File: config.mk
export PLATFORM = asap7
export DESIGN_NAME = uart_tx_fifo_drain_flat
export DESIGN_NICKNAME = d
export VERILOG_FILES = /design/src/rtl/uart_pkg.sv /design/src/rtl/uart_tx_fifo_drain_if.sv /design/src/rtl/uart_baud_counter.sv /design/src/rtl/uart_tx_fifo_drain.sv /design/src/flat_wrapper.sv
export SDC_FILE = /design/constraint.sdc
export NUM_CORES = 1
export LEC_CHECK = 0
export BUFFER_PORTS_ARGS = -buffer_cell BUFx4_ASAP7_75t_R
export CAP_MARGIN = 10
export CELL_PAD_IN_SITES_DETAIL_PLACEMENT = 0
export CELL_PAD_IN_SITES_GLOBAL_PLACEMENT = 1
export CORE_MARGIN = 2.5
export CORE_UTILIZATION = 30
export CORNER = TC
export CTS_BUF_LIST = BUFx8_ASAP7_75t_R
export DETAILED_ROUTE_END_ITERATION = 8
export MAX_ROUTING_LAYER = M5
export PLACE_DENSITY_LB_ADDON = 0.1
export SLEW_MARGIN = 5
export SYNTH_ARGS = -nofsm -noshare
export SYNTH_HDL_FRONTEND = slang
export SYNTH_SLANG_ARGS = --single-unit
File: constraint.sdc
# times in ps, capacitances in fF
create_clock -name i_clk -period 350 [get_ports i_clk]
set_input_delay 52.5 -clock i_clk [delete_from_list [all_inputs] [get_ports i_clk]]
set_output_delay 52.5 -clock i_clk [all_outputs]
set_load 5 [all_outputs]
File: src/rtl/uart_pkg.sv
// Shared definitions for the UART transmit path: FSM state encoding and
// the frame-length helper.
package uart_pkg;

  localparam logic [2:0] IDLE   = 3'd0;
  localparam logic [2:0] START  = 3'd1;
  localparam logic [2:0] DATA   = 3'd2;
  localparam logic [2:0] PARITY = 3'd3;
  localparam logic [2:0] STOP   = 3'd4;

  typedef enum logic [2:0] {
    ST_IDLE   = IDLE,
    ST_START  = START,
    ST_DATA   = DATA,
    ST_PARITY = PARITY,
    ST_STOP   = STOP
  } state_t;

  // Clock cycles of TX line activity for one complete frame.
  function automatic int unsigned frame_len(input int unsigned word_length,
                                            input int unsigned clks_per_bit,
                                            input int unsigned parity_en,
                                            input int unsigned stop_bits);
    return (1 + word_length + parity_en + stop_bits) * clks_per_bit;
  endfunction

endpackage

File: src/rtl/uart_tx_fifo_drain_if.sv
// FIFO read port as seen between the FIFO (master) and the drain (slave).
interface uart_tx_fifo_drain_if #(
  parameter int WORD_LENGTH = 8
);
  logic [WORD_LENGTH-1:0] i_fifo_data;
  logic                   i_fifo_empty;
  logic                   o_fifo_read_en;

  modport master (
    output i_fifo_data,
    output i_fifo_empty,
    input  o_fifo_read_en
  );

  modport slave (
    input  i_fifo_data,
    input  i_fifo_empty,
    output o_fifo_read_en
  );
endinterface

File: src/rtl/uart_baud_counter.sv
// Bit-period timer: counts 0..CLKS_PER_BIT-1 while enabled and pulses
// o_bit_done on the last cycle of each bit period.
module uart_baud_counter #(
  parameter int CLKS_PER_BIT = 868
) (
  input  logic i_clk,
  input  logic i_reset,
  input  logic i_clear,
  input  logic i_enable,
  output logic o_bit_done
);
  localparam int            CW   = (CLKS_PER_BIT > 1) ? $clog2(CLKS_PER_BIT) : 1;
  localparam logic [CW-1:0] LAST = CW'(CLKS_PER_BIT - 1);

  logic [CW-1:0] r_count;
  logic          w_at_last;

  assign w_at_last  = (r_count == LAST);
  assign o_bit_done = i_enable & w_at_last;

  // Free-running bit timer, restarted by i_clear and wrapping at each bit boundary.
  // NOTE: reset is sampled on the clock edge (synchronous, active-low), so it sits inside the clocked branch.
  always_ff @(posedge i_clk) begin
    if (!i_reset) begin
      r_count <= '0;
    end else if (i_clear) begin
      r_count <= '0;
    end else if (i_enable) begin
      r_count <= w_at_last ? '0 : r_count + CW'(1);
    end
  end
endmodule

File: src/rtl/uart_tx_fifo_drain.sv
// Pops words from the FIFO and serialises them as UART frames:
// start bit, LSB-first data, optional even parity, 1 or 2 stop bits.
module uart_tx_fifo_drain
  import uart_pkg::*;
#(
  parameter int WORD_LENGTH  = 8,
  parameter int CLKS_PER_BIT = 868,
  parameter int PARITY_EN    = 0,
  parameter int STOP_BITS    = 1
) (
  input  logic                 i_clk,
  input  logic                 i_reset,
  input  logic                 i_tx_en,
  uart_tx_fifo_drain_if.slave  fifo_if,
  output logic                 o_tx,
  output logic                 o_busy
);
  localparam int               BIT_W     = $clog2(WORD_LENGTH + 1);
  localparam logic [BIT_W-1:0] LAST_DATA = BIT_W'(WORD_LENGTH - 1);
  localparam logic [BIT_W-1:0] LAST_STOP = BIT_W'(STOP_BITS - 1);

  state_t                 r_state;
  logic [WORD_LENGTH-1:0] r_shift;
  logic                   r_parity;
  logic [BIT_W-1:0]       r_bit_idx;
  logic                   r_tx;

  logic w_pop;
  logic w_bit_done;

  // Pop only from IDLE; gating with reset keeps a word from being popped
  // and then discarded while the block is held in reset.
  assign w_pop = i_reset & i_tx_en & ~fifo_if.i_fifo_empty & (r_state == ST_IDLE);

  assign fifo_if.o_fifo_read_en = w_pop;
  assign o_tx                   = r_tx;
  assign o_busy                 = (r_state != ST_IDLE) | w_pop;

  uart_baud_counter #(
    .CLKS_PER_BIT(CLKS_PER_BIT)
  ) u_baud (
    .i_clk      (i_clk),
    .i_reset    (i_reset),
    .i_clear    (w_pop),
    .i_enable   (r_state != ST_IDLE),
    .o_bit_done (w_bit_done)
  );

  // Frame sequencer: state, shift register, parity, bit index and registered TX line.
  // NOTE: all state here uses non-blocking assignments so every register sees pre-edge values.
  always_ff @(posedge i_clk) begin
    if (!i_reset) begin
      r_state   <= ST_IDLE;
      r_tx      <= 1'b1;
      r_shift   <= '0;
      r_parity  <= 1'b0;
      r_bit_idx <= '0;
    end else begin
      case (r_state)
        ST_IDLE: begin
          if (w_pop) begin
            r_shift   <= fifo_if.i_fifo_data;
            r_parity  <= ^fifo_if.i_fifo_data;
            r_bit_idx <= '0;
            r_tx      <= 1'b0;
            r_state   <= ST_START;
          end
        end
        ST_START: begin
          if (w_bit_done) begin
            r_tx    <= r_shift[0];
            r_shift <= r_shift >> 1;
            r_state <= ST_DATA;
          end
        end
        ST_DATA: begin
          if (w_bit_done) begin
            if (r_bit_idx == LAST_DATA) begin
              r_bit_idx <= '0;
              if (PARITY_EN != 0) begin
                r_tx    <= r_parity;
                r_state <= ST_PARITY;
              end else begin
                r_tx    <= 1'b1;
                r_state <= ST_STOP;
              end
            end else begin
              r_bit_idx <= r_bit_idx + BIT_W'(1);
              r_tx      <= r_shift[0];
              r_shift   <= r_shift >> 1;
            end
          end
        end
        ST_PARITY: begin
          if (w_bit_done) begin
            r_tx    <= 1'b1;
            r_state <= ST_STOP;
          end
        end
        ST_STOP: begin
          if (w_bit_done) begin
            if (r_bit_idx == LAST_STOP) begin
              r_bit_idx <= '0;
              r_state   <= ST_IDLE;
            end else begin
              r_bit_idx <= r_bit_idx + BIT_W'(1);
            end
          end
        end
        default: begin
          r_tx    <= 1'b1;
          r_state <= ST_IDLE;
        end
      endcase
    end
  end
endmodule

File: src/flat_wrapper.sv
// flat-port wrapper written by rule: the top's interface ports become plain ports
module uart_tx_fifo_drain_flat import uart_pkg::*;
#(
  parameter int WORD_LENGTH  = 8,
  parameter int CLKS_PER_BIT = 868,
  parameter int PARITY_EN    = 0,
  parameter int STOP_BITS    = 1
)
  (i_clk, i_reset, i_tx_en, o_tx, o_busy, fifo_if_i_fifo_data, fifo_if_i_fifo_empty, fifo_if_o_fifo_read_en);
  uart_tx_fifo_drain_if #(.WORD_LENGTH(WORD_LENGTH)) fifo_if_i ();
  input  logic i_clk;
  input  logic i_reset;
  input  logic i_tx_en;
  output logic o_tx;
  output logic o_busy;
  input wire logic [$bits(fifo_if_i.i_fifo_data)-1:0] fifo_if_i_fifo_data;
  input wire logic [$bits(fifo_if_i.i_fifo_empty)-1:0] fifo_if_i_fifo_empty;
  output wire logic [$bits(fifo_if_i.o_fifo_read_en)-1:0] fifo_if_o_fifo_read_en;
  assign fifo_if_i.i_fifo_data = fifo_if_i_fifo_data;
  assign fifo_if_i.i_fifo_empty = fifo_if_i_fifo_empty;
  assign fifo_if_o_fifo_read_en = fifo_if_i.o_fifo_read_en;
  uart_tx_fifo_drain #(.WORD_LENGTH(WORD_LENGTH), .CLKS_PER_BIT(CLKS_PER_BIT), .PARITY_EN(PARITY_EN), .STOP_BITS(STOP_BITS)) u_core (.i_clk(i_clk), .i_reset(i_reset), .i_tx_en(i_tx_en), .fifo_if(fifo_if_i), .o_tx(o_tx), .o_busy(o_busy));
endmodule
File: asap7_excerpts/config.mk
# From asap7/config.mk (excerpt)
# The design's config.mk overrides what is set with ?=.
export DONT_USE_CELLS          = *x1p*_ASAP7* *xp*_ASAP7*
export DONT_USE_CELLS          += SDF* ICG*
export IO_PLACER_H             ?= M4
export IO_PLACER_V             ?= M5
export PLACE_DENSITY ?= 0.60
export MIN_ROUTING_LAYER       ?= M2
export MIN_CLK_ROUTING_LAYER   ?= M4
export MAX_ROUTING_LAYER       ?= M7
File: asap7_excerpts/tech.lef
# From asap7/lef/asap7_tech_1x_201209.lef (excerpt)
LAYER M1
  TYPE ROUTING ;
  DIRECTION VERTICAL ;
  PITCH 0.036 ;
  WIDTH 0.018 ;
END M1
LAYER M2
  TYPE ROUTING ;
  DIRECTION HORIZONTAL ;
  WIDTH 0.018 ;
  PITCH 0.045 0.036 ;
END M2
LAYER M3
  TYPE ROUTING ;
  DIRECTION VERTICAL ;
  PITCH 0.036 ;
  WIDTH 0.018 ;
END M3
LAYER M4
  TYPE ROUTING ;
  DIRECTION HORIZONTAL ;
  PITCH 0.048 ;
  WIDTH 0.024 ;
END M4
LAYER M5
  TYPE ROUTING ;
  DIRECTION VERTICAL ;
  PITCH 0.048 ;
  WIDTH 0.024 ;
END M5
LAYER M6
  TYPE ROUTING ;
  DIRECTION HORIZONTAL ;
  PITCH 0.064 ;
  WIDTH 0.032 ;
END M6
LAYER M7
  TYPE ROUTING ;
  DIRECTION VERTICAL ;
  PITCH 0.064 ;
  WIDTH 0.032 ;
  TYPE ROUTING ;
  DIRECTION VERTICAL ;
END M7
# From asap7/lef/asap7sc7p5t_28_R_1x_220121a.lef (excerpt)
SITE asap7sc7p5t
  CLASS CORE ;
  SIZE 0.054 BY 0.270 ;
END asap7sc7p5t
File: asap7_excerpts/setRC.tcl
# From asap7/setRC.tcl (excerpt)
# kohm/um and fF/um, for estimates until the routed wires are extracted.
set_layer_rc -layer M2 -resistance 4.62311E-02 -capacitance 1.84542E-01
set_layer_rc -layer M3 -resistance 3.63251E-02 -capacitance 1.53955E-01
set_layer_rc -layer M4 -resistance 2.03083E-02 -capacitance 1.89434E-01
set_layer_rc -layer M5 -resistance 1.93005E-02 -capacitance 1.71593E-01
set_layer_rc -layer M6 -resistance 1.18619E-02 -capacitance 1.76146E-01
set_layer_rc -layer M7 -resistance 1.25311E-02 -capacitance 1.47030E-01
set_wire_rc -signal -resistance 3.23151E-02 -capacitance 1.73323E-01
set_wire_rc -clock -resistance 5.13971E-02 -capacitance 1.44549E-01
File: asap7_excerpts/cells.lib
/* An excerpt, not the whole library; the values are those that the flow read. It holds, for a
   selection of cell families, the type with the most total area after synthesis of run 1. It also
   covers part of the worst setup path after layout of run 1. Some of that path's arcs have their
   delay table, in full. All files have the units and conditions of the first. Everything else is
   left out. */
/* asap7/lib/NLDM/asap7sc7p5t_INVBUF_RVT_TT_nldm_220122.lib.gz */
library (asap7sc7p5t_INVBUF_RVT_TT_nldm_211120) {
  delay_model : table_lookup;
  capacitive_load_unit (1,ff);
  leakage_power_unit : "1pW";
  time_unit : "1ps";
  voltage_unit : "1V";
  input_threshold_pct_fall : 50;
  input_threshold_pct_rise : 50;
  nom_temperature : 25;
  nom_voltage : 0.7;
  output_threshold_pct_fall : 50;
  output_threshold_pct_rise : 50;
  slew_lower_threshold_pct_fall : 10;
  slew_lower_threshold_pct_rise : 10;
  slew_upper_threshold_pct_fall : 90;
  slew_upper_threshold_pct_rise : 90;
  operating_conditions (PVT_0P7V_25C) {
    process : 1;
    temperature : 25;
    voltage : 0.7;
  }
  lu_table_template (delay_template_7x7_x1) {
    variable_1 : input_net_transition;
    variable_2 : total_output_net_capacitance;
  }
  cell (INVx2_ASAP7_75t_R) {
    area : 0.05832;
    pin (Y) {
      direction : output;
      function : "!A";
      timing () {
        related_pin : "A";
        timing_sense : negative_unate;
        timing_type : combinational;
        cell_fall (delay_template_7x7_x1) {
          index_1 ("5, 10, 20, 40, 80, 160, 320");
          index_2 ("1.44, 2.88, 5.76, 11.52, 23.04, 46.08, 92.16");
          values ( \
            "5.72438, 8.12161, 12.8499, 22.1735, 40.862, 78.2716, 153.012", \
            "7.30973, 9.83937, 14.5092, 23.8839, 42.5137, 79.938, 154.639", \
            "9.59509, 12.9774, 18.1067, 27.4291, 46.1422, 83.5147, 158.124", \
            "12.5998, 17.2747, 24.2315, 34.7631, 53.3924, 90.5851, 165.239", \
            "16.4394, 22.9061, 32.6405, 46.77, 67.9027, 104.956, 179.416", \
            "21.1929, 30.1373, 43.4081, 62.7872, 91.71, 134.283, 208.809", \
            "26.7563, 38.9331, 57.5861, 84.5454, 124.127, 182.486, 267.653" \
          );
        }
      }
    }
    pin (A) {
      direction : input;
      capacitance : 1.19281;
      rise_capacitance : 1.19281;
      fall_capacitance : 1.19161;
    }
  }
}
/* asap7/lib/NLDM/asap7sc7p5t_OA_RVT_TT_nldm_211120.lib.gz */
library (asap7sc7p5t_OA_RVT_TT_nldm_211120) {
  cell (OA211x2_ASAP7_75t_R) {
    area : 0.11664;
    leakage_power () {
      value : 158.446;
    }
    pin (Y) {
      direction : output;
      function : "(A1 * B * C) + (A2 * B * C)";
    }
    pin (A1) {
      direction : input;
      capacitance : 0.488092;
      rise_capacitance : 0.483123;
      fall_capacitance : 0.488092;
    }
    pin (A2) {
      direction : input;
      capacitance : 0.516908;
      rise_capacitance : 0.516651;
      fall_capacitance : 0.516908;
    }
    pin (B) {
      direction : input;
      capacitance : 0.393812;
      rise_capacitance : 0.393812;
      fall_capacitance : 0.387549;
    }
    pin (C) {
      direction : input;
      capacitance : 0.404454;
      rise_capacitance : 0.404454;
      fall_capacitance : 0.395856;
    }
  }
}
/* asap7/lib/NLDM/asap7sc7p5t_SEQ_RVT_TT_nldm_220123.lib */
library (asap7sc7p5t_SEQ_RVT_TT_nldm_220123) {
  lu_table_template (delay_template_7x7) {
    variable_1 : input_net_transition;
    variable_2 : total_output_net_capacitance;
  }
  cell (DFFHQNx1_ASAP7_75t_R) {
    area : 0.2916;
    leakage_power () {
      value : 229.737;
    }
    pin (QN) {
      direction : output;
      function : "IQN";
    }
    pin (CLK) {
      direction : input;
      capacitance : 0.474736;
      rise_capacitance : 0.474467;
      fall_capacitance : 0.474736;
    }
    pin (D) {
      direction : input;
      capacitance : 0.558822;
      rise_capacitance : 0.558822;
      fall_capacitance : 0.555706;
    }
    ff (IQN,IQNN) {
      clocked_on : "CLK";
      next_state : "!D";
    }
  }
  cell (DFFHQNx2_ASAP7_75t_R) {
    area : 0.30618;
    pin (QN) {
      direction : output;
      function : "IQN";
      timing () {
        related_pin : "CLK";
        timing_sense : non_unate;
        timing_type : rising_edge;
        cell_rise (delay_template_7x7) {
          index_1 ("5, 10, 20, 40, 80, 160, 320");
          index_2 ("1.44, 2.88, 5.76, 11.52, 23.04, 46.08, 92.16");
          values ( \
            "54.122, 59.7977, 68.7304, 83.0843, 107.644, 153.85, 244.986", \
            "55.8866, 61.5686, 70.4949, 84.8516, 109.411, 155.613, 246.751", \
            "59.1158, 64.8046, 73.7333, 88.09, 112.649, 158.848, 249.989", \
            "64.5483, 70.2242, 79.159, 93.5136, 118.073, 164.279, 255.417", \
            "72.0655, 77.7574, 86.6916, 101.045, 125.598, 171.812, 262.94", \
            "82.2183, 87.9174, 96.8576, 111.216, 135.762, 181.984, 273.118", \
            "95.6034, 101.281, 110.219, 124.579, 149.152, 195.349, 286.593" \
          );
        }
      }
    }
    pin (CLK) {
      direction : input;
      capacitance : 0.474859;
      rise_capacitance : 0.474859;
      fall_capacitance : 0.474516;
    }
    pin (D) {
      direction : input;
      capacitance : 0.559029;
      rise_capacitance : 0.559029;
      fall_capacitance : 0.555874;
    }
    ff (IQN,IQNN) {
      clocked_on : "CLK";
      next_state : "!D";
    }
  }
}
/* asap7/lib/NLDM/asap7sc7p5t_SIMPLE_RVT_TT_nldm_211120.lib.gz */
library (asap7sc7p5t_SIMPLE_RVT_TT_nldm_211120) {
  lu_table_template (delay_template_7x7_x1) {
    variable_1 : input_net_transition;
    variable_2 : total_output_net_capacitance;
  }
  cell (AND2x2_ASAP7_75t_R) {
    area : 0.08748;
    pin (Y) {
      direction : output;
      function : "(A * B)";
      timing () {
        related_pin : "B";
        timing_sense : positive_unate;
        timing_type : combinational;
        cell_fall (delay_template_7x7_x1) {
          index_1 ("5, 10, 20, 40, 80, 160, 320");
          index_2 ("1.44, 2.88, 5.76, 11.52, 23.04, 46.08, 92.16");
          values ( \
            "19.0076, 22.1021, 27.4, 37.0981, 55.9564, 93.4625, 168.359", \
            "20.6979, 23.8095, 29.1045, 38.8141, 57.6798, 95.1968, 170.106", \
            "24.3725, 27.4639, 32.7735, 42.4365, 61.305, 98.8263, 173.737", \
            "30.8326, 34.0313, 39.3245, 49.0644, 67.8802, 105.382, 180.273", \
            "39.9316, 43.3393, 48.9381, 58.8166, 77.7734, 115.191, 190.062", \
            "52.7046, 56.5145, 62.5248, 72.6568, 91.5942, 129.17, 203.843", \
            "70.514, 74.9035, 81.5415, 92.181, 111.274, 148.692, 223.792" \
          );
        }
      }
    }
    pin (A) {
      direction : input;
      capacitance : 0.483326;
      rise_capacitance : 0.483326;
      fall_capacitance : 0.470103;
    }
    pin (B) {
      direction : input;
      capacitance : 0.526322;
      rise_capacitance : 0.526025;
      fall_capacitance : 0.526322;
    }
  }
  cell (AND3x1_ASAP7_75t_R) {
    area : 0.08748;
    leakage_power () {
      value : 100.76;
    }
    pin (Y) {
      direction : output;
      function : "(A * B * C)";
    }
    pin (A) {
      direction : input;
      capacitance : 0.589755;
      rise_capacitance : 0.589102;
      fall_capacitance : 0.589755;
    }
    pin (B) {
      direction : input;
      capacitance : 0.553015;
      rise_capacitance : 0.553015;
      fall_capacitance : 0.541101;
    }
    pin (C) {
      direction : input;
      capacitance : 0.55229;
      rise_capacitance : 0.55229;
      fall_capacitance : 0.539277;
    }
  }
}
### Word level (Yosys, flattened, before mapping)

Cells that the tools add are included.

* register bits: 26
* bits in latches: 0
* memory bits (writable): 0
* memory bits (read-only): 0
* bits of input ports: 12
* output and inout port bits: 3
* word-level logic and storage cells: 65
* memories kept: 0

* $add $sub $neg: 2
* $mul: 0
* div/mod/pow operators: 0
* order comparisons: 0
* equal/unequal tests: 14
* shifts and indexed selects: 0
* mux-type cells: 26
* bitwise operators: 8
* reductions and logical operators: 10

Operator list (number)
* $mux W8: 4
* $pmux W8 S3: 1
* $mux W3: 7
* $mux W4: 5
* $pmux W3 S5: 1
* $pmux W4 S3: 1
* $add A10 B1 Y10 const B: 1
* $eq A10 B10 Y1 const B: 1
* $mux W10: 1
* $ne A2 B2 Y1 const B: 5
* $reduce_and A5 Y1: 2
* $reduce_bool A3 Y1: 3
* $reduce_and A7 Y1: 1
* $eq A3 B2 Y1 const B: 2
* $ne A2 B1 Y1 const B: 3
* $mux W1: 5
* $pmux W1 S5: 1
* $add A4 B1 Y4 const B: 1
* $and A1 B1 Y1: 4
* $eq A4 B3 Y1 const B: 1
* $logic_not A4 Y1: 1
* $reduce_and A4 Y1: 1
* $eq A3 B1 Y1 const B: 1
* $eq A3 B3 Y1 const B: 1
* 4 further kinds: 6

### Logic depth before layout (Yosys ltp)

Gate-level depths: netlist of run 1.

* depth after elaboration: 5
* depth in mapped cells: 8
* mapped depth without buffers: 6

### Cells and area by module

From an unflattened synthesis of run 1, not the netlist that was laid out.

* cell total of the unflattened synthesis: 179
* area, all modules: 22.424 um^2

By module, submodules not included
* uart_tx_fifo_drain: times used 1, cells each 123, area an instance 14.988 um^2, seq. area each 4.666 um^2
* uart_baud_counter: times used 1, cells each 56, area an instance 7.436 um^2, seq. area each 2.916 um^2

### Least setup slack after synthesis of run 1

Ideal clock, no wire load.

* kind: register -> register
* start point: reg u_core.r_state[0]
* end point: reg u_core.r_state[0]
* setup time: 20.0 ps
* arrival time: 256.8 ps
* data required time: 330.0 ps
* slack: 73.2 ps
* stages on the path, launching flop included: 9
* path buffers: 3
* period minus slack after synthesis: 276.8 ps
* cell sequence: DFFHQNx1 -> BUFx6f -> AND3x2 -> BUFx6f -> OA31x2 -> BUFx3 -> AOI211x1 -> NAND3x1 -> AO21x1

* longest elaborated chain between the ends: 4
* elaborated cells on any way between the ends: 17
* classes of those cells: eq/ne: 11; mux: 1; bitwise: 2; reduce/logical: 3

RTL lines
* from (decl): RTL line uart_tx_fifo_drain.sv:22 `state_t r_state;`
* from (signal assigned): RTL line uart_tx_fifo_drain.sv:53 `r_state <= ST_IDLE;`
* from (signal assigned): RTL line uart_tx_fifo_drain.sv:66 `r_state <= ST_START;`
* from (signal assigned): RTL line uart_tx_fifo_drain.sv:73 `r_state <= ST_DATA;`
* $reduce_bool A3 Y1 / $logic_not A3 Y1 (equally long branches): RTL line uart_tx_fifo_drain.sv:45, uart_tx_fifo_drain.sv:33, uart_tx_fifo_drain.sv:59
* $and A1 B1 Y1, on equally long branches: RTL line uart_baud_counter.sv:19, uart_tx_fifo_drain.sv:33
* $ne A2 B2 Y1 (no source line) / $ne A2 B1 Y1 (equally long branches)
* $reduce_and A7 Y1 (no source line)

Parallel ways exist; a longest one is shown, timed or not.
A chain may end at the register's enable or synchronous reset.

### Final worst setup path of run 1

* start point: reg u_core.r_state[1]
* end point: out fifo_if_o_fifo_read_en

* longest elaborated chain between the ends: 2

RTL lines
* $logic_not A3 Y1: RTL line uart_tx_fifo_drain.sv:33 `assign w_pop = i_reset & i_tx_en & ~fifo_if.i_fifo_empty & (r_state == ST_IDLE);`
* $and A1 B1 Y1: RTL line uart_tx_fifo_drain.sv:33
* to (decl): RTL line flat_wrapper.sv:18 `output wire logic [$bits(fifo_if_i.o_fifo_read_en)-1:0] fifo_if_o_fifo_read_en;`

Every way passes these cells.

### Cells and area after synthesis of run 1, for the excerpt's cell types

Cells by type
* DFFHQNx1: number 26, area of all instances 7.582 um^2
* AND3x1: number 16, area of all instances 1.400 um^2
* OA211x2: number 10, area of all instances 1.166 um^2
* AND2x2: number 8, area of all instances 0.700 um^2
* INVx2: number 2, area of all instances 0.117 um^2
* types not in the excerpt (30): number 126, area of all instances 12.612 um^2
* all cells: number 188, area of all instances 23.576 um^2

### Cell delays on the worst setup path of the routed design of run 1

With extracted wires. A load is pins plus wire; the timer also models wire resistance, so a delay can differ from the table's value at that load.

* kind: register -> output
* clock arrival at the launching flip-flop: 46.7 ps

Arc by arc
* DFFHQNx2: arc CLK to QN, edges rise to rise, wire delay to the input 0.0 ps, slew at the input 18.8 ps, load 5.60 fF, arc delay 72.7 ps, output arrival 119.3 ps
* AND3x2: arc B to Y, edges rise to rise, wire delay to the input 0.4 ps, slew at the input 41.4 ps, load 6.93 fF, arc delay 49.5 ps, output arrival 169.3 ps
* OA31x2: arc B1 to Y, edges rise to rise, wire delay to the input 0.5 ps, slew at the input 39.3 ps, load 1.99 fF, arc delay 37.6 ps, output arrival 207.4 ps
* INVx2: arc A to Y, edges rise to fall, wire delay to the input 0.1 ps, slew at the input 16.6 ps, load 4.36 fF, arc delay 14.2 ps, output arrival 221.8 ps
* AND2x2: arc B to Y, edges fall to fall, wire delay to the input 0.3 ps, slew at the input 18.8 ps, load 2.93 fF, arc delay 27.0 ps, output arrival 249.1 ps
* BUFx4: arc A to Y, edges fall to fall, wire delay to the input 0.4 ps, slew at the input 15.4 ps, load 5.42 fF, arc delay 32.6 ps, output arrival 282.1 ps

* arrival time: 283.0 ps
* data required time: 297.5 ps
* slack: 14.5 ps

==> run metrics, run 1 <==
first-pass GRT wire length=~790 um; Total Neg Setup Slack=0 ps; ordered cell list for the critical path=AND3x2, OA31x2, INVx2, AND2x2, BUFx4; Final WS setup=roughly 15 ps; final hold slack=45.1 ps; Crit path required time=about 300 ps; Post-synth top cells=DFFHQNx1 (26), INVx1 (19), AND3x1 (16); Seq/Total Area, Yosys=0.322; RSZ-0062 raised after global routing=false; P_sw=roughly 0.00020 W; status=complete, no violations; FF-to-FF path depth=6; crit path time final=approximately 340 ps; number of register bits inferred by synthesis=26; Chip Width=roughly 14 um; Slew headroom=0.725; Seq pwr share=0.275; Die Y-Extent=13.9 um; Area growth syn-to-layout=14.3%; detailed-route via count=about 1700; Initial DRT Pass Iterations=2; switching share of power=0.419; M4 WL=~46 um; asr flop ratio synth=0; worst path bufs/invs=2; Lkg Pwr=between 20 and 25 nW; CP max stage cell=DFFHQNx2; DR WL/cell=between 1.5 and 2 um; IO Pins=15; clk root buf=BUFx8; Antenna Cells=0; hold path startpoint=i_reset; peak supply drop=3.87 mV; clock share of power=0.126; post-CTS setup buffers=0; Most used DFF post-synth=DFFHQNx1; Peak Freq=roughly 3000 MHz; post-route clock period utilization=0.959; Gate Count Post-Synth=188; reg2reg end=u_core.r_shift[5]; Power Density=17600 nW/um^2; syn_nets=200; worst-margin pin slew=87.9 ps; Critical Path AT=283 ps; fraction of final layout cells sized beyond drive strength 1=0.327; Max clock buf depth=2; CTS tree=done; distinct cell type count of the synthesized netlist=35; CTS clk-pin slew, worst paths=approximately 19 ps; family with the most delay on the worst path=simple AND/OR/NAND/NOR gates; H-tree depth=1; GP Congestion=0.554; Overall Global Routing Usage=0.0405; pre-CTS setup slack=approximately 40 ps; most frequent cell after synthesis=DFFHQNx1; core box area=roughly 76 sq um; CP Launch Type=register; synth warn=1; synth top area cells=DFFHQNx1 (32%), AND3x1 (5.9%), OA211x2 (4.9%), AO21x1 (4.8%), OR4x1 (4.8%); total chip power=~0.00048 W; Internal Power=between 0.0002 and 0.0003 W; largest net degree at the start of global routing=23; Crit Path Class=register to output port; Crit Reg-Reg Startpoint=u_core.r_state[1]; Hold Crit Class=input port to register; port bufs=14; power share of the combinational group=0.599; NumNets Final=roughly 220; final hold vios=0; FP Rows=32; top-area cell type share of the netlist area=0.322; DR DRC count=0; WHS Endpoint=u_core.u_baud.r_count[0]; Pins Over Slew Limit=0; Setup Skew=~2.2 ps; grt ovf=0; Hold Path Cell Cnt=2; initial core utilization=0.310; TritonCTS Buffers=3; Crit. End Element=output port; Routed M2 length=roughly 240 um; M3 WL post-DR=~210 um; crit path launch=u_core.r_state[1]; Routed Antenna Nets=0; CTS Sinks=26; die area=roughly 190 sq um; area leader, netlist=DFFHQNx1; vias in the first global route=roughly 1600; syn_area_per_cell=around 0.13 sq um; worst skew pair latency=47 ps; Via-to-Cell Ratio=approximately 6.6; Max-Cap Viols=0; flop-to-flop setup slack=about 47 ps; post-DP HPWL=~380 um; Setup Viol. Count Final=0; crit-path max FO=9; max incr delay on CP=~73 ps; post-synthesis cell area=approximately 24 sq um; First DRT Iteration DRCs=38; DRT Wirelength=499 um
-- power by group through the flow --
| stage | Sequential (W) | Combinational, W | Clock, W |
|---|---|---|---|
| after floorplan | 0.000130 | 0.000258 | 0 |
| after global placement | 0.000133 | 0.000287 | 0 |
| after detailed placement | 0.000134 | 0.000286 | 0 |
| after CTS | 0.000130 | 0.000288 | 0.0000609 |
| after global routing | 0.000131 | 0.000301 | 0.0000631 |
| final | 0.000131 | 0.000285 | 0.0000600 |
-- registers in the layout, indices dropped and copies added, names as in the netlist --
signal,flops
u_core.o_tx,1
u_core.r_bit_idx,4
u_core.r_shift,8
u_core.r_state,3
u_core.u_baud.r_count,10
-- kinds of logic (layout without fill, tap and decap cells) --
logic type | after synthesis | count (layout) | share of synthesized area
and+or+nand+nor | 81 | 81 | 0.340
buffers and inverters | 30 | 44 | 0.0810
xor gates and xnor gates | 3 | 3 | 0.0204
DFF | 26 | 26 | 0.322
AOI/OAI and AO/OA | 48 | 48 | 0.237
-- layout make-up --
type	count	area, sq um
Fill cell	372	49.1
Tap cell	64	1.87
Clock buffer	3	0.525
Timing Repair Buffer	19	1.87
Clock inverter	1	0.0729
Multi-Input combinational cell	132	14.1
Sequential cell	26	7.60
Inverter	21	0.948
-- what timing repair did --
action                                  4_1_cts  5_1_grt
resized for setup                             0        1
hold buffers                                  0        0
endpoints found under the setup margin        0        1
-- through the flow --
stage	utilization	std cells	area (sq um)
floorplan	-	188	23.6
global placement	0.346	262	26.3
detailed placement	0.346	262	26.3
CTS	0.354	266	26.9
global route	0.354	266	27.0
finish	0.354	266	27.0
-- worst max path at each step --
| stage | to | slack (ps) | cells after the start |
|---|---|---|---|
| final | fifo_if_o_fifo_read_en | 15 | 5 |
| after global routing | fifo_if_o_fifo_read_en | 6 | 5 |
| after CTS | fifo_if_o_fifo_read_en | 5 | 5 |
| after detailed placement | u_core.r_state[0] | 40 | 7 |
| after global placement | u_core.r_state[0] | 39 | 7 |
| after floorplan | u_core.r_state[0] | 73 | 8 |
-- cells in the final DEF (no fill, tap or decap) --
cell type  netlist  layout
AND5x1           2       2
AO221x1          2       2
DFFHQNx2         0       1
BUFx4            0      14
INVx2            2       2
INVx3            0       1
XNOR2x2          1       1
NOR2x1           6       6
AND3x1          16      16
OA22x2           1       1
AOI21x1          5       5
OR3x1           10      10
NAND3x1          2       2
AOI211x1         1       1
DFFHQNx1        26      25
AO32x1           2       2
AOI22x1          2       2
OA21x2           5       5
AO33x2           1       1
AND4x1           4       4
OA31x2           2       2
AND3x2           1       1
XOR2x2           2       2
NAND2x1          9       9
NOR3x1           2       2
BUFx3            1       5
BUFx8            0       3
AO21x1          13      13
OAI21x1          4       4
NAND2x2          2       2
INVx1           19      19
NOR3x2           1       1
AND2x2           8       8
OR4x1           11      11
OR5x1            1       1
OR2x2            6       6
OA211x2         10      10
-- per-layer routing --
layer	share of wire	global-route usage	vias up
M3	0.42	0.0520	87
M2	0.47	0.0802	949
M4	0.092	0.0130	6
M5	0.012	0.00663	0
M6	0	-	0
M7	0	-	-
M1	-	-	706
Power figures use the tool's default switching activity.
==> run 2, diff against run 1 <==
==> constraint.sdc (replaced) <==
# times in ps, capacitances in fF
create_clock -name i_clk -period 350 [get_ports i_clk]
set_input_delay 35 -clock i_clk [delete_from_list [all_inputs] [get_ports i_clk]]
set_output_delay 35 -clock i_clk [all_outputs]
set_load 5 [all_outputs]
==> run 2 against run 1 <==
  * Combinational power hardly changed
  * Count of clock-buffer cells in the layout up 1
  * Largest cell class unchanged
  * Register-to-register slack lost 5 ps
==> run metrics, run 2 (synthesis gave the netlist of run 1 again) <==
fraction of final layout cells sized beyond drive strength 1=0.318; crit-path max FO=9; IO Pins=15; peak supply drop=a little over 4 mV; GP Congestion=just under 0.6; H-tree depth=1; Max-Cap Viols=0; Overall Global Routing Usage=0.0409; die area=192 sq um; Filler cells=about 400; Critical Path AT=around 290 ps; Peak Freq=slightly above 3000 MHz; port bufs=14; Lkg Pwr=~23 nW; Pins Over Slew Limit=0; Regs by FF count=u_core.u_baud.r_count: 10 flops, u_core.r_shift: 8 flops, u_core.r_bit_idx: 4 flops; DRT Wirelength=approximately 510 um; DR WL/cell=around 1.9 um; Hold Buf Count CTS=0; leading cell type in the layout, fill and taps excluded=DFFHQNx1; Setup Viol. Count Final=0; commonest non-fill, non-tap cells in the layout=DFFHQNx1 (26), INVx1 (19), AND3x1 (16); TritonCTS Buffers=3; first-pass GRT wire length=slightly below 800 um; Area growth syn-to-layout=14.3%; Max clock buf depth=2; post-route clock period utilization=0.921; Die Y-Extent=13.9 um; worst skew pair latency=about 47 ps; RSZ-0062 raised after global routing=false; status=complete, no violations; CTS clk-pin slew, worst paths=approximately 20 ps; CP Launch Type=register; Via-to-Cell Ratio=about 6.5; FP Rows=32; First DRT Iteration DRCs=46; worst-margin pin slew=around 86 ps; final hold slack=between 20 and 30 ps; NumNets Final=214; CTS Sinks=26; clk root buf=BUFx8; DR DRC count=0; detailed-route via count=~1700; crit path time final=approximately 320 ps; max reg flops=10; total chip power=0.000479 W; Initial DRT Pass Iterations=2; grt ovf=0; initial core utilization=0.310; Setup Skew=around 3.4 ps; Crit path required time=roughly 320 ps; post-DP HPWL=388 um; largest net degree at the start of global routing=23; vias in the first global route=1544; Antenna Cells=0; final hold vios=0; Hold Crit Class=input port to register; Crit. End Element=output port; core box area=about 76 sq um; CTS tree=done; Total Neg Setup Slack=0 ps; Routed Antenna Nets=0; Slew headroom=0.731; Chip Width=~14 um; Crit Path Class=register to output port; Biggest register=u_core.u_baud.r_count; Power Density=17800 nW/um^2; Core Util, Final=0.354
## run 2: cell types whose count changed in the layout (fill, tap and decap cells not counted)
cell / previous run / this run
BUFx8: 3 / 4
DFFHQNx2: 1 / 0
INVx3: 1 / 0
DFFHQNx1: 25 / 26
BUFx3: 5 / 4
## run 2: worst paths after layout
check,start,end,slack [ps],cells past startpoint
max,u_core.r_state[0],fifo_if_o_fifo_read_en,28,5
min,i_reset,u_core.u_baud.r_count[0],28,2
max reg2reg,u_core.r_state[1],u_core.r_shift[2],42,6
min reg2reg,u_core.u_baud.r_count[2],u_core.u_baud.r_count[2],70,2
## run 2: worst max-delay path: stages, from the launching register on
cell      delay (ps)
DFFHQNx1          76
AND3x2            53
OA31x2            37
INVx2             14
AND2x2            26
BUFx4             32
## run 2: timing repair
action | in CTS | in global routing
setup buffers | 1 | 0
resized for setup | 0 | 0
endpoints found under the setup margin | 1 | 0
## run 2: final cells by class
class	count	area (sq um)	area share
Tap cell	64	1.87	0.0692
Clock buffer	4	0.700	0.0260
Timing Repair Buffer	18	1.78	0.0660
Sequential cell	26	7.58	0.281
Multi-Input combinational cell	132	14.1	0.522
Inverter	21	0.948	0.0352
## run 2: metal layers
metal  vias up  wire (um)  global-route usage
M7           -          0                   -
M6           0          0                   -
M5           0          4             0.00622
M4           5         41              0.0122
M3          67        218              0.0556
M2         955        242              0.0788
M1         704          -                   -
## run 2: power breakdown
| group | total [W] | leakage (nW) | internal, W | switching (W) |
|---|---|---|---|---|
| Combinational | 0.000282 | 16.2 | 0.000125 | 0.000157 |
| Clock | 0.0000663 | 0.955 | 0.0000389 | 0.0000275 |
| Sequential | 0.000131 | 5.76 | 0.000118 | 0.0000124 |
| Total | 0.000479 | 22.9 | 0.000282 | 0.000197 |
## run 2: metrics by stage
| step | instance area (sq um) | worst slack [ps] | instances |
|---|---|---|---|
| final | 27.0 | 27.7 | 265 |
| after global routing | 27.0 | 17.9 | 265 |
| after CTS | 27.0 | 27.5 | 265 |
| after detailed placement | 26.2 | 46.6 | 260 |
| after global placement | 26.2 | 49.5 | 260 |
| after floorplan | 23.6 | 73.2 | 188 |
==> run 3, diff against run 2 <==
--- a/config.mk
+++ b/config.mk
@@ -19,4 +19,6 @@
 export SLEW_MARGIN = 5
 export SYNTH_ARGS = -nofsm -noshare
 export SYNTH_HDL_FRONTEND = slang
+export SYNTH_HIERARCHICAL = 1
+export SYNTH_MINIMUM_KEEP_SIZE = 0
 export SYNTH_SLANG_ARGS = --single-unit
==> run 3 against run 2 <==
  * Setup slack worse by 8.5 ps
  * Area after synthesis decreased by 4.9%
  * Wire length fell by 16%
  * Final cell count decreased by 1.9%
  * Final area down 2.3%
  * Register-to-register slack got worse by 23 ps
  * Via count decreased by 11%
  * Power decreased by 59%
  * First-iteration DRC count rose by 33%
  * Critical path type is now register to register
  * Critical endpoint is now u_core/r_shift[4]
  * Largest cell class unchanged
  * Highest routed layer unchanged
==> run metrics, run 3 <==
RSZ-0062 raised after global routing=false; H-tree depth=1; Peak Freq=just over 3000 MHz; M3 WL post-DR=191 um; clk root buf=BUFx8; Routed Antenna Nets=0; Seq/Total Area, Yosys=0.338; syn_area_per_cell=between 0.1 and 0.15 sq um; worst-margin pin slew=around 120 ps; Setup Viol. Count Final=0; Post-synth top cells=DFFHQNx1 (26), INVx1 (18), NAND2x1 (17); vias in the first global route=between 1000 and 1500; NumNets Final=roughly 210; status=complete, no violations; DR WL/cell=1.63 um; Gate Count Post-Synth=about 180; IO Pins=15; First DRT Iteration DRCs=61; Critical Path AT=approximately 370 ps; syn_nets=around 190; Internal Power=approximately 0.00014 W; core box area=around 72 sq um; Max-Cap Viols=0; grt ovf=0; fin area=approximately 26 sq um; synth top area cells=DFFHQNx1 (34%), NAND2x1 (6.6%), OA211x2 (5.2%), AO21x1 (5.1%), NOR2x1 (4.7%); post-route clock period utilization=0.945; peak supply drop=between 2 and 2.5 mV; worst skew pair latency=roughly 48 ps; Die Y-Extent=13.6 um; Setup Skew=approximately 2.4 ps; post-synthesis cell area=about 22 sq um; Overall Global Routing Usage=0.0370; Lkg Pwr=24.2 nW; number of register bits inferred by synthesis=26; DR DRC count=0; switching share of power=0.270; CP Launch Type=register; placed cell areas=~26 sq um; largest net degree at the start of global routing=24; FP Rows=31; final hold slack=20.8 ps; Chip Width=13.6 um; initial core utilization=0.312; Pins Over Slew Limit=0; M4 WL=around 40 um; leading cell type in the layout, fill and taps excluded=DFFHQNx1; distinct cell type count of the synthesized netlist=31; crit-path max FO=16; synth warn=34; Antenna Cells=0; most frequent cell after synthesis=DFFHQNx1; commonest non-fill, non-tap cells in the layout=DFFHQNx1 (26), NAND2x1 (17), INVx1 (16); port bufs=14; Crit path required time=just under 400 ps; Crit Path Class=register to register; Power Density=between 7000 and 8000 nW/um^2; area leader, netlist=DFFHQNx1; clock share of power=0.315; max reg flops=10; Regs by FF count=u_core/u_baud/r_count: 10 flops, u_core/r_shift: 8 flops, u_core/r_bit_idx: 4 flops; Slew headroom=0.629; Seq pwr share=0.499; Routed M2 length=about 190 um; power share of the combinational group=0.187; final hold vios=0; CTS clk-pin slew, worst paths=20 ps; Area growth syn-to-layout=17.4%; first-pass GRT wire length=between 600 and 700 um; Initial DRT Pass Iterations=3; Max clock buf depth=2; Most used DFF post-synth=DFFHQNx1; Via-to-Cell Ratio=about 5.9; P_sw=between 0.00005 and 0.00006 W; GP Congestion=0.568; Hold Crit Class=input port to register; TritonCTS Buffers=3; crit path time final=331 ps; fraction of final layout cells sized beyond drive strength 1=0.359; DRT Wirelength=~430 um; top-area cell type share of the netlist area=0.338; CTS tree=done; detailed-route via count=roughly 1500; asr flop ratio synth=0; CTS Sinks=26; die area=186 sq um; Biggest register=u_core/u_baud/r_count; post-DP HPWL=328 um; Crit. End Element=register
==> run 3: changes by cell type in the layout (fill, tap and decap cells not counted), sizes merged, moves of 5 or more <==
cell and delta:
OR4 -6, NOR2 +6, OR2 -5, OR3 -5, NAND2 +6, BUF +6
==> run 3: per-layer routing <==
layer / GRT usage / share of wire / vias up
M7: - / 0 / -
M6: - / 0 / 0
M5: 0.00641 / 0.012 / 0
M4: 0.0165 / 0.092 / 4
M3: 0.0524 / 0.45 / 45
M2: 0.0634 / 0.44 / 820
M1: - / - / 670
==> run 3: cell families after synthesis <==
group,share of synthesized area
buffers and inverters,0.0793
DFF,0.338
AOI/OAI and AO/OA,0.218
xor gates and xnor gates,0.0215
and+or+nand+nor,0.343
==> run 3: through the flow <==
stage	std cells	worst slack, ps	setup TNS, ps	util	total power [W]
final	260	19.1	0	0.366	0.000195
after CTS	260	11.9	0	0.366	0.000196
after global routing	260	4.77	0	0.366	0.000201
after global placement	256	13.7	0	0.357	0.000137
after detailed placement	256	9.46	0	0.357	0.000137
after floorplan	179	-3.32	-6.63	-	0.000131
==> run 3: layout make-up <==
cell class	instances	area, sq um
fillers	358	45.5
clock buffers	3	0.525
inverters	18	0.831
clock inverters	1	0.0729
repair buffers	25	2.39
multi-input cells	125	13.1
well taps	62	1.81
flip-flops and latches	26	7.58
==> run 3: worst max-delay path, cell delays in order (launching register included) <==
cell and delay, ps:
DFFHQNx1 55, AND3x2 29, INVx2 14, INVx3 13, OR4x1 44, NOR2x2 22, NAND2x1 13, AO31x2 21
AO221x1 28, BUFx3 33, NAND2x1 16, OA211x2 28
==> run 3: repair_timing <==
action	CTS	global route
hold buffers	0	0
gates resized for setup	0	1
setup endpoints to repair	0	2
setup buffers	0	0
==> run 3: worst paths after layout <==
kind                          to                start  slack [ps]  cells after the start
max            u_core/r_shift[4]    u_core/r_state[2]          19                     11
min                  u_core/o_tx              i_reset          21                      2
max reg2reg    u_core/r_shift[4]    u_core/r_state[2]          19                     11
min reg2reg  u_core/r_bit_idx[2]  u_core/r_bit_idx[2]          64                      1
==> run 3: power groups by stage <==
stage | logic [W] | clock network, W | registers, W
floorplan | 0.0000300 | 0 | 0.000101
global placement | 0.0000364 | 0 | 0.000101
detailed placement | 0.0000366 | 0 | 0.000101
CTS | 0.0000367 | 0.0000621 | 0.0000975
global route | 0.0000383 | 0.0000647 | 0.0000976
finish | 0.0000365 | 0.0000615 | 0.0000974
